===== src/rtl/wasm_pkg.sv =====
// wasm_pkg: shared types for the call/return sequencer (trap codes, frames, function descriptors, FSM states)
package wasm_pkg;
  localparam int OPERAND_STACK_DEPTH = 1024;
  typedef enum logic [2:0] {
    TRAP_NONE,
    TRAP_CALL_STACK_EXHAUSTED,
    TRAP_STACK_UNDERFLOW,
    TRAP_STACK_OVERFLOW
  } trap_t;
  typedef struct packed {
    logic [31:0] return_pc;
    logic [15:0] locals_base;
    logic [15:0] func_idx;
  } frame_entry_t;
  typedef struct packed {
    logic [31:0] entry_pc;
    logic [15:0] num_params;
    logic [15:0] num_locals;
    logic [15:0] num_results;
  } func_info_t;
  typedef enum logic [2:0] {
    CC_IDLE, CC_FETCH, CC_CHECK, CC_ZERO, CC_PUSH, CC_RET, CC_DONE, CC_TRAP
  } call_ctrl_state_t;
endpackage


===== src/rtl/wasm_call_ctrl_locals_init.sv =====
// wasm_locals_init: issues one zero write per cycle over base..base+count-1 and flags the final write
module wasm_locals_init (
  input  logic        clk,
  input  logic        rst,
  input  logic        i_start,
  input  logic [15:0] i_base,
  input  logic [15:0] i_count,
  output logic        o_wr_en,
  output logic [15:0] o_wr_addr,
  output logic        o_last
);
  logic        r_busy;
  logic [15:0] r_base, r_count, r_k;
  // Walk k from 0 up to count-1; start is only raised for a non-zero count
  always_ff @(posedge clk) begin
    if (rst) begin
      r_busy  <= 1'b0;
      r_base  <= '0;
      r_count <= '0;
      r_k     <= '0;
    end else if (i_start) begin
      r_busy  <= 1'b1;
      r_base  <= i_base;
      r_count <= i_count;
      r_k     <= '0;
    end else if (r_busy) begin
      r_k    <= r_k + 16'd1;
      r_busy <= !o_last;
    end
  end
  assign o_wr_en   = r_busy;
  assign o_wr_addr = r_base + r_k;
  assign o_last    = r_busy && (r_k == r_count - 16'd1);
endmodule


===== src/rtl/wasm_call_ctrl.sv =====
// wasm_call_ctrl: call/return sequencer; optional tail calls under WASM_TAIL_CALL_EN
module wasm_call_ctrl import wasm_pkg::*; #(
  parameter int OPSTACK_DEPTH = OPERAND_STACK_DEPTH,
  parameter int FUNC_IDX_W    = 16
) (
  input  logic                  clk,
  input  logic                  rst,
  input  logic                  call_req,
  input  logic [FUNC_IDX_W-1:0] call_func_idx,
  input  logic [31:0]           call_return_pc,
  input  logic                  ret_req,
`ifdef WASM_TAIL_CALL_EN
  input  logic                  tail_req,
`endif
  input  logic [15:0]           operand_sp,
  output logic                  ready,
  output logic                  done,
  output logic [31:0]           done_pc,
  output logic [15:0]           done_locals_base,
  output logic [15:0]           done_operand_sp,
  output logic                  done_halt,
  output trap_t                 trap,
  output logic                  ft_rd_en,
  output logic [FUNC_IDX_W-1:0] ft_rd_addr,
  input  func_info_t            ft_rd_data,
  output logic                  loc_wr_en,
  output logic [15:0]           loc_wr_addr,
  output logic [31:0]           loc_wr_data,
  output logic                  cs_push_en,
  output logic                  cs_pop_en,
  output frame_entry_t          cs_push_data,
  input  frame_entry_t          cs_top,
  input  logic                  cs_empty,
  input  logic                  cs_full
);
  call_ctrl_state_t      r_state;
  logic [FUNC_IDX_W-1:0] r_idx;
  logic [31:0]           r_pc, r_done_pc;
  logic [15:0]           r_sp, r_done_base, r_done_sp;
  logic                  r_halt;
  trap_t                 r_trap;
  trap_t                 w_code;
  logic [16:0]           w_need;
  logic                  w_is_tail, w_tail_rep, w_req, w_start, w_last, w_unused;
`ifdef WASM_TAIL_CALL_EN
  logic r_tail;
  // Remember whether the accepted call was a tail call
  always_ff @(posedge clk)
    r_tail <= rst ? 1'b0 : (r_state == CC_IDLE && !ret_req && (call_req || tail_req)) ? tail_req : r_tail;
  assign w_is_tail = r_tail;
  assign w_req     = call_req || tail_req;
`else
  assign w_is_tail = 1'b0;
  assign w_req     = call_req;
`endif
  assign w_tail_rep = w_is_tail && !cs_empty;
  assign w_need     = {1'b0, r_sp} + {1'b0, ft_rd_data.num_locals};
  assign w_code     = (cs_full && !w_is_tail) ? TRAP_CALL_STACK_EXHAUSTED :
                      (r_sp < ft_rd_data.num_params) ? TRAP_STACK_UNDERFLOW :
                      (w_need > 17'(OPSTACK_DEPTH)) ? TRAP_STACK_OVERFLOW : TRAP_NONE;
  assign w_start    = r_state == CC_CHECK && w_code == TRAP_NONE && ft_rd_data.num_locals != 16'd0;
  assign w_unused   = &{1'b0, ft_rd_data.num_results, cs_top.func_idx};
  wasm_locals_init u_init (
    .clk       (clk),
    .rst       (rst),
    .i_start   (w_start),
    .i_base    (r_sp),
    .i_count   (ft_rd_data.num_locals),
    .o_wr_en   (loc_wr_en),
    .o_wr_addr (loc_wr_addr),
    .o_last    (w_last)
  );
  // Sequencer: accept, fetch descriptor, check limits, zero locals, push or pop, report
  always_ff @(posedge clk) begin
    if (rst) begin
      r_state     <= CC_IDLE;
      r_idx       <= '0;
      r_pc        <= '0;
      r_sp        <= '0;
      r_done_pc   <= '0;
      r_done_base <= '0;
      r_done_sp   <= '0;
      r_halt      <= 1'b0;
      r_trap      <= TRAP_NONE;
    end else begin
      case (r_state)
        CC_IDLE: if (ret_req || w_req) begin
          r_state <= ret_req ? CC_RET : CC_FETCH;
          r_idx   <= call_func_idx;
          r_pc    <= call_return_pc;
          r_sp    <= operand_sp;
        end
        CC_FETCH: r_state <= CC_CHECK;
        CC_CHECK: begin
          r_trap      <= w_code;
          r_done_pc   <= ft_rd_data.entry_pc;
          r_done_base <= r_sp - ft_rd_data.num_params;
          r_done_sp   <= w_need[15:0];
          r_halt      <= 1'b0;
          r_state     <= (w_code != TRAP_NONE) ? CC_TRAP :
                         (ft_rd_data.num_locals != 16'd0) ? CC_ZERO : CC_PUSH;
        end
        CC_ZERO: if (w_last) r_state <= CC_PUSH;
        CC_PUSH: r_state <= CC_DONE;
        CC_RET: begin
          r_halt      <= cs_empty;
          r_done_pc   <= cs_empty ? 32'd0 : cs_top.return_pc;
          r_done_base <= cs_empty ? 16'd0 : cs_top.locals_base;
          r_done_sp   <= cs_empty ? 16'd0 : cs_top.locals_base;
          r_state     <= CC_DONE;
        end
        CC_DONE: r_state <= CC_IDLE;
        default: r_state <= CC_TRAP;
      endcase
    end
  end
  assign ready            = r_state == CC_IDLE;
  assign done             = r_state == CC_DONE;
  assign done_pc          = r_done_pc;
  assign done_locals_base = r_done_base;
  assign done_operand_sp  = r_done_sp;
  assign done_halt        = r_halt;
  assign trap             = r_trap;
  assign ft_rd_en         = r_state == CC_FETCH;
  assign ft_rd_addr       = r_idx;
  assign loc_wr_data      = 32'd0;
  assign cs_push_en       = r_state == CC_PUSH;
  assign cs_pop_en        = (r_state == CC_RET && !cs_empty) || (r_state == CC_PUSH && w_tail_rep);
  assign cs_push_data     = '{return_pc:   w_tail_rep ? cs_top.return_pc : r_pc,
                              locals_base: r_done_base,
                              func_idx:    16'(r_idx)};
endmodule


===== config.mk =====
export PLATFORM = ihp-sg13g2
export DESIGN_NAME = wasm_call_ctrl
export DESIGN_NICKNAME = d
export VERILOG_FILES = /design/src/rtl/wasm_pkg.sv /design/src/rtl/wasm_call_ctrl_locals_init.sv /design/src/rtl/wasm_call_ctrl.sv
export SDC_FILE = /design/constraint.sdc
export NUM_CORES = 1
export LEC_CHECK = 0
export ABC_AREA = 1
export BUFFER_PORTS_ARGS = -buffer_cell sg13g2_buf_2
export CAP_MARGIN = 40
export CORE_MARGIN = 24
export CORE_UTILIZATION = 52
export DETAILED_ROUTE_END_ITERATION = 16
export PLACE_DENSITY = 0.83
export SLEW_MARGIN = 5
export SYNTH_ARGS = -nofsm -noshare
export SYNTH_HDL_FRONTEND = slang
export SYNTH_SLANG_ARGS = --single-unit

===== constraint.sdc =====
create_clock -name clk -period 3.15 [get_ports clk]
set_input_delay 0.315 -clock clk [delete_from_list [all_inputs] [get_ports clk]]
set_output_delay 0.315 -clock clk [all_outputs]
set_load 0.02 [all_outputs]

==> results of run 1 <==
==> worst max-delay path: cells and delay by family, from the launching register on <==
family / cells / cell delay, ns
XOR/XNOR: 1 / 0.14
buffers and inverters: 3 / 0.35
AND/OR/NAND/NOR: 23 / 1.93
flip-flops: 1 / 0.24
==> per-layer routing <==
metal | routed length [um] | vias up
Metal1 | - | 5527
Metal2 | 28100 | 4714
Metal3 | 19900 | 268
Metal4 | 2010 | 8
Metal5 | 57 | -
==> final cells by class <==
class	instances	area [um2]	share of cell area
sequential	183	8960	0.356
clock buffer	49	1500	0.0598
timing repair buffer	449	3910	0.155
clock inverter	9	49.0	0.00195
tie	216	1570	0.0623
inverter	159	869	0.0346
multi-input combinational	889	8280	0.329
==> metrics by stage <==
step	hold WS, ns	power [mW]	setup WS (ns)	util	cells
detailed placement	0.277	7.47	0.205	0.649	1892
global placement	0.275	7.37	0.314	0.649	1892
finish	0.140	9.72	0.370	0.693	1954
CTS	0.0892	9.75	0.243	0.692	1950
global route	0.0924	10.2	0.00755	0.693	1954
floorplan	0.269	6.27	0.836	-	1587
==> layout by cell type (no fill, tap or decap) <==
master / n
sg13g2_xor2_1: 15
sg13g2_nand3_1: 39
sg13g2_nand4_1: 25
sg13g2_buf_1: 94
sg13g2_nand2b_1: 33
sg13g2_a22oi_1: 7
sg13g2_nand2b_2: 4
sg13g2_o21ai_1: 147
sg13g2_nor3_1: 28
sg13g2_nor3_2: 3
sg13g2_nand3b_1: 7
sg13g2_and2_1: 8
sg13g2_buf_2: 354
sg13g2_and3_1: 4
sg13g2_nor2_2: 2
sg13g2_nor2b_1: 32
sg13g2_buf_16: 16
sg13g2_nand2_2: 15
sg13g2_a21o_1: 2
sg13g2_nor2_1: 102
sg13g2_nor4_1: 5
sg13g2_tiehi: 183
sg13g2_inv_2: 2
sg13g2_a221oi_1: 32
sg13g2_xnor2_1: 54
sg13g2_buf_8: 33
sg13g2_nor2b_2: 1
sg13g2_inv_1: 166
sg13g2_nand2_1: 186
sg13g2_tielo: 33
sg13g2_a21oi_1: 138
sg13g2_buf_4: 1
sg13g2_dfrbpq_1: 183
==> worst paths after layout <==
kind | start | to | slack [ns] | depth (start not counted)
worst max-delay path | r_sp[1]$_SDFFE_PP0P_ | u_init.r_base[2]$_SDFFE_PP0P_ | 0.37 | 27
worst min-delay path | rst | u_init.o_wr_en$_SDFF_PP0_ | 0.14 | 2
worst max register to register | r_sp[1]$_SDFFE_PP0P_ | u_init.r_base[2]$_SDFFE_PP0P_ | 0.37 | 27
worst min register to register | r_pc[23]$_SDFFE_PP0P_ | r_pc[23]$_SDFFE_PP0P_ | 0.28 | 2
==> power by group <==
group	internal (mW)	total [mW]	switching (mW)
sequential	4.13	4.46	0.329
clock	1.52	2.25	0.736
combinational	1.06	3.01	1.95
total	6.70	9.72	3.02
==> what timing repair did <==
action,4_1_cts,5_1_grt
setup buffers,0,4
endpoints found under the setup margin,0,44
gates resized for setup,0,5
hold endpoints to repair,0,0
==> sequential cells by signal, indices dropped and copies added, names as in the netlist <==
register / cells
done_locals_base: 16
u_init.r_k: 16
done_pc: 32
done_operand_sp: 16
r_pc: 32
ft_rd_addr: 16
r_state: 3
done_halt: 1
trap: 2
u_init.r_count: 16
u_init.o_wr_en: 1
r_sp: 16
u_init.r_base: 16
==> cells by family after synthesis <==
logic type | after synthesis | share of synthesized area
AO/OA/AOI/OAI | 326 | 0.164
XOR/XNOR | 69 | 0.0521
buffers and inverters | 299 | 0.102
flip-flops | 183 | 0.466
other | 2 | 0.000755
AND/OR/NAND/NOR | 494 | 0.215
==> load_flow_metrics.sql, run 1 <==
INSERT INTO impl_metrics (metric_group, metric, value, unit) VALUES
('die', 'die_w', '240', 'um'),
('route', 'totalWireLength', '50.1', 'mm'),
('route', 'initialDrtViolationCount', '682', ''),
('yosys', 'synth_seq_cells', '183', ''),
('die', 'io_pins', '416', ''),
('outcome', 'run_status', 'complete, but fails checks', ''),
('place', 'dp.final_hpwl', '42.5', 'mm'),
('route', 'drt_first_pass_iters', '5', ''),
('sta', 'finalClockSkew', '0.0157', 'ns'),
('finish', 'final_layout_net_count', '2161', ''),
('clocking', 'cts_tree', 'built', ''),
('global_route', 'gr-usage-metal2', '0.295', ''),
('clocking', 'cts_inserted_buffers', '49', ''),
('sta', 'grt_setup_unrepaired', 'no', ''),
('worst_setup_path', 'timing.setup.critical_path_class', 'reg2reg', ''),
('yosys', 'post_synth_cell_types', '32', ''),
('clocking', 'clk-insertion-delay-late', '0.38', 'ns'),
('global_route', 'groute.usage.overall', '0.112', ''),
('worst_setup_path', 'cp.arrival', '3.04', 'ns'),
('yosys', 'ys.flop_type', 'sg13g2_dfrbpq_1', ''),
('yosys', 'ys_top_cells_by_area', 'sg13g2_dfrbpq_1 47%, sg13g2_nand2_1 7.0%, sg13g2_o21ai_1 6.9%', ''),
('yosys', 'yosysSeqAreaShare', '0.466', ''),
('sta', 'maxSlewHeadroom', '0.858', ''),
('clocking', 'cts_htree_levels', '5', ''),
('sta', 'setup_viol', '0', ''),
('yosys', 'syn-instance-count', '1373', ''),
('sta', 'final-hold-violation-count', '0', ''),
('die', 'core_footprint', '36300', 'um2'),
('worst_hold_path', 'timing.hold.worst.class', 'in2reg', ''),
('global_route', 'grt_max_degree', '17', ''),
('route', 'post_drt_wl_per_cell', '25.7', 'um'),
('route', 'antenna_violating_nets_post_route', '0', ''),
('global_route', 'groute.layer.metal3.usage', '0.164', ''),
('sta', 'drv_slew', '0', ''),
('global_route', 'groute.layer.metal4.usage', '0.00173', ''),
('yosys', 'synth.top_cell.area_share', '0.466', ''),
('die', 'tap_cells', '0', ''),
('die', 'floorplan.initialDensity', '0.530', ''),
('power', 'powerDensity', '387', 'nW/um2'),
('finish', 'antenna_cells_inserted', '0', ''),
('global_route', 'grt_pass1_vias', '10465', ''),
('global_route', 'grt.overflow.total', '0', ''),
('worst_setup_path', 'timing.critical_path.required', '3.41', 'ns'),
('sta', 'max_clock_freq', '360', 'MHz'),
('run', 'maxCapViolations', '0', ''),
('sta', 'finalCriticalPeriod', '2.78', 'ns'),
('place', 'standard_cell_area_after_detailed_placement', '23600', 'um2'),
('worst_setup_path', 'critical_path_max_stage_delay', '0.24', 'ns'),
('yosys', 'synth.largest_area_cell', 'sg13g2_dfrbpq_1', ''),
('outcome', 'violations', 'fanout limit', ''),
('route', 'detail_route.vias_per_cell', '5.38', ''),
('clocking', 'clk_root_buffer_cell', 'sg13g2_buf_8', ''),
('sta', 'min_period_over_period', '0.883', ''),
('yosys', 'syn-cell-area', '19200', 'um2'),
('place', 'place.port_buffers', '350', ''),
('die', 'row_count', '50', ''),
('sta', 'fanout_violations', '1', ''),
('worst_setup_path', 'timing.critical_path.mode_cell', 'sg13g2_nand2_1', ''),
('finish', 'fraction_of_layout_cells_with_a_size_suffix_above_1', '0.221', ''),
('yosys', 'synth.yosys.warnings', '1', ''),
('global_route', 'wire_length_of_the_first_global_routing_pass', '73.8', 'mm'),
('worst_setup_path', 'worstPathMaxFanout', '8', ''),
('die', 'design.die.area', '57700', 'um2'),
('clocking', 'postCtsHoldBufs', '0', ''),
('global_route', 'grt_antenna_before_repair', '0', ''),
('yosys', 'postSynthAreaPerCell', '14.0', 'um2'),
('route', 'total_via_count_after_detailed_routing', '10517', ''),
('finish', 'area_growth_syn_to_layout', '30.8', '%'),
('die', 'floorplan.die.height', '240', 'um'),
('clocking', 'max-clock-path-buffers', '3', ''),
('worst_setup_path', 'timing.critical_path.from_type', 'flop', '');
No activity file was read; power rests on OpenSTA's default activity.
==> inputs of run 2 (changes only) <==
Settings changed: CORE_UTILIZATION 52 to 55, CTS_CLUSTER_DIAMETER set to 80, PLACE_DENSITY 0.83 to 0.87.
Clock period 3.15 ns to 3.5 ns, I/O delays scaled along.
==> run 2 against run 1 <==
  * Flip-flop and latch count stayed put
  * Largest cell class unchanged
  * Cell count is 0.26% lower
  * Highest routed layer unchanged
  * The run still ends with fanout limit unresolved
  * Critical path depth is 2 lower
  * Total power is 10% lower
==> load_flow_metrics.sql, run 2 (same netlist as run 1, synthesis figures left out) <==
INSERT INTO impl_metrics (metric_group, metric, value, unit) VALUES
('place', 'dp.final_hpwl', '41.8', 'mm'),
('route', 'total_via_count_after_detailed_routing', '10471', ''),
('route', 'totalWireLength', '50.1', 'mm'),
('sta', 'finalSetupTns', '0', 'ns'),
('route', 'routedLengthmetal2', '28.2', 'mm'),
('finish', 'area_growth_syn_to_layout', '30.6', '%'),
('clocking', 'cts_inserted_buffers', '49', ''),
('clocking', 'cts_resized', '0', ''),
('sta', 'fanout_violations', '1', ''),
('sta', 'setup_slack', '0.517', 'ns'),
('clocking', 'max-clock-path-buffers', '3', ''),
('route', 'highest_layer', 'Metal5', ''),
('sta', 'setup_viol', '0', ''),
('route', 'post_drt_wl_per_cell', '25.7', 'um'),
('outcome', 'run_status', 'complete, but fails checks', ''),
('place', 'detailedPlace.worstSlack', '0.376', 'ns'),
('power', 'power.ir.vdd_worst', '0.0261', 'V'),
('die', 'core_footprint', '33900', 'um2'),
('clocking', 'total_clock_sinks', '183', ''),
('finish', 'final_layout_net_count', '2156', ''),
('sta', 'finalCriticalPeriod', '2.98', 'ns'),
('sta', 'drv_slew', '0', ''),
('finish', 'layout.cells.most_common_list', '350 x sg13g2_buf_2, 186 x sg13g2_nand2_1, 183 x sg13g2_dfrbpq_1, 183 x sg13g2_tiehi, 167 x sg13g2_inv_1', ''),
('route', 'drt_first_pass_iters', '5', ''),
('global_route', 'wire_length_of_the_first_global_routing_pass', '74.0', 'mm'),
('route', 'detail_route.vias_per_cell', '5.37', ''),
('sta', 'min_period_over_period', '0.852', ''),
('worst_setup_path', 'worstSetupEndpointType', 'flop', ''),
('global_route', 'grt_antenna_before_repair', '0', ''),
('clocking', 'post_cts.repair.setup_buffers', '0', ''),
('finish', 'fin_util', '0.741', ''),
('run', 'maxCapViolations', '0', ''),
('global_route', 'grt_max_degree', '17', ''),
('sta', 'maxSlewHeadroom', '0.866', ''),
('finish', 'final_area', '25100', 'um2'),
('sta', 'final-hold-violation-count', '0', ''),
('die', 'design.die.area', '55200', 'um2'),
('power', 'final_total_power', '8.75', 'mW'),
('global_route', 'grt_pass1_vias', '10438', ''),
('place', 'place.detailed.instances', '1891', ''),
('finish', 'antenna_cells_inserted', '0', ''),
('place', 'standard_cell_area_after_detailed_placement', '23500', 'um2'),
('clocking', 'cts_htree_levels', '5', ''),
('worst_setup_path', 'timing.critical_path.required', '3.74', 'ns'),
('route', 'route.detailed.drc', '0', ''),
('finish', 'fraction_of_layout_cells_with_a_size_suffix_above_1', '0.219', ''),
('sta', 'max_clock_freq', '335', 'MHz'),
('clocking', 'cts.clk_slew.worst_paths', '0.03', 'ns'),
('route', 'antenna_violating_nets_post_route', '0', ''),
('route', 'metal4_wirelength_from_detailed_routing', '2.17', 'mm'),
('die', 'tap_cells', '0', ''),
('place', 'finalWeightedCongestion', '0.605', ''),
('die', 'row_count', '48', ''),
('global_route', 'grt.overflow.total', '0', ''),
('die', 'floorplan.initialDensity', '0.567', ''),
('finish', 'layout_commonest_cell', 'sg13g2_buf_2', ''),
('worst_setup_path', 'cp.arrival', '3.23', 'ns'),
('worst_setup_path', 'timing.critical_path.from_type', 'flop', ''),
('outcome', 'violations', 'fanout limit', ''),
('sta', 'grt_setup_unrepaired', 'no', ''),
('die', 'io_pins', '416', ''),
('die', 'floorplan.die.height', '235', 'um'),
('place', 'place.port_buffers', '350', ''),
('worst_setup_path', 'reg2reg_slack', '0.52', 'ns'),
('route', 'dr_wl_metal3', '19.7', 'mm'),
('sta', 'finalClockSkew', '0.00453', 'ns'),
('clocking', 'cts_tree', 'built', ''),
('worst_setup_path', 'worstPathMaxFanout', '8', ''),
('sta', 'worstMarginPinSlew', '0.336', 'ns'),
('clocking', 'clk-insertion-delay-late', '0.37', 'ns'),
('power', 'powerDensity', '348', 'nW/um2'),
('worst_hold_path', 'timing.hold.worst.class', 'in2reg', ''),
('worst_setup_path', 'timing.setup.critical_path_class', 'reg2reg', ''),
('power', 'power_leakage', '719', 'nW'),
('clocking', 'postCtsHoldBufs', '0', ''),
('global_route', 'groute.usage.overall', '0.117', ''),
('clocking', 'clk_root_buffer_cell', 'sg13g2_buf_8', ''),
('route', 'initialDrtViolationCount', '738', ''),
('finish', 'finalNonFillerCells', '1949', ''),
('die', 'die_w', '235', 'um'),
('sta', 'fin_worst_hold_slack', '0.176', 'ns');
==> run 2: cell types whose count changed in the layout (fill, tap and decap cells not counted), sizes merged <==
cell,change
buf,-5
==> run 2: final timing paths <==
kind                              start                              end  depth (start not counted)
hold reg to reg   r_pc[27]$_SDFFE_PP0P_            r_pc[27]$_SDFFE_PP0P_                          2
setup / recovery   r_sp[1]$_SDFFE_PP0P_  u_init.r_count[13]$_SDFFE_PP0P_                         25
hold / removal                      rst        u_init.o_wr_en$_SDFF_PP0_                          2
setup reg to reg   r_sp[1]$_SDFFE_PP0P_  u_init.r_count[13]$_SDFFE_PP0P_                         25
==> run 2: cell type report <==
class	count	area [um2]
Inverter	159	867
Clock buffer	49	1500
Tie cell	216	1570
Clock inverter	9	49.0
Timing Repair Buffer	444	3860
Sequential cell	183	8960
Fill cell	1532	8780
Multi-Input combinational cell	889	8280
==> run 2: layer usage <==
| layer | global-route usage | up-vias |
|---|---|---|
| Metal5 | 0 | - |
| Metal4 | 0.00579 | 2 |
| Metal3 | 0.169 | 305 |
| Metal2 | 0.311 | 4649 |
| Metal1 | - | 5515 |
==> run 2: critical path, cell delays in order, from the launching register on <==
cell	delay [ns]
sg13g2_dfrbpq_1	0.23
sg13g2_xnor2_1	0.15
sg13g2_nand2_1	0.09
sg13g2_nand2_2	0.05
sg13g2_nand2_1	0.06
sg13g2_nand2_2	0.05
sg13g2_nand2_1	0.05
sg13g2_nand2_1	0.06
sg13g2_nand2_2	0.06
sg13g2_nand2_1	0.06
sg13g2_nand3_1	0.10
sg13g2_nand2_1	0.07
sg13g2_nand3_1	0.10
sg13g2_nand2_1	0.09
sg13g2_nand3_1	0.13
sg13g2_nand2_2	0.06
sg13g2_nand3_1	0.13
sg13g2_nand2_2	0.06
sg13g2_nand3_1	0.10
sg13g2_nand2_1	0.06
sg13g2_nand2_1	0.11
sg13g2_nor3_2	0.24
sg13g2_nand3_1	0.33
sg13g2_buf_4	0.19
sg13g2_inv_1	0.15
sg13g2_nor3_1	0.07
==> run 2: report_power, final <==
| group | total (mW) | switching, mW | internal [mW] |
|---|---|---|---|
| Sequential | 4.01 | 0.289 | 3.72 |
| Combinational | 2.71 | 1.76 | 0.950 |
| Clock | 2.03 | 0.666 | 1.36 |
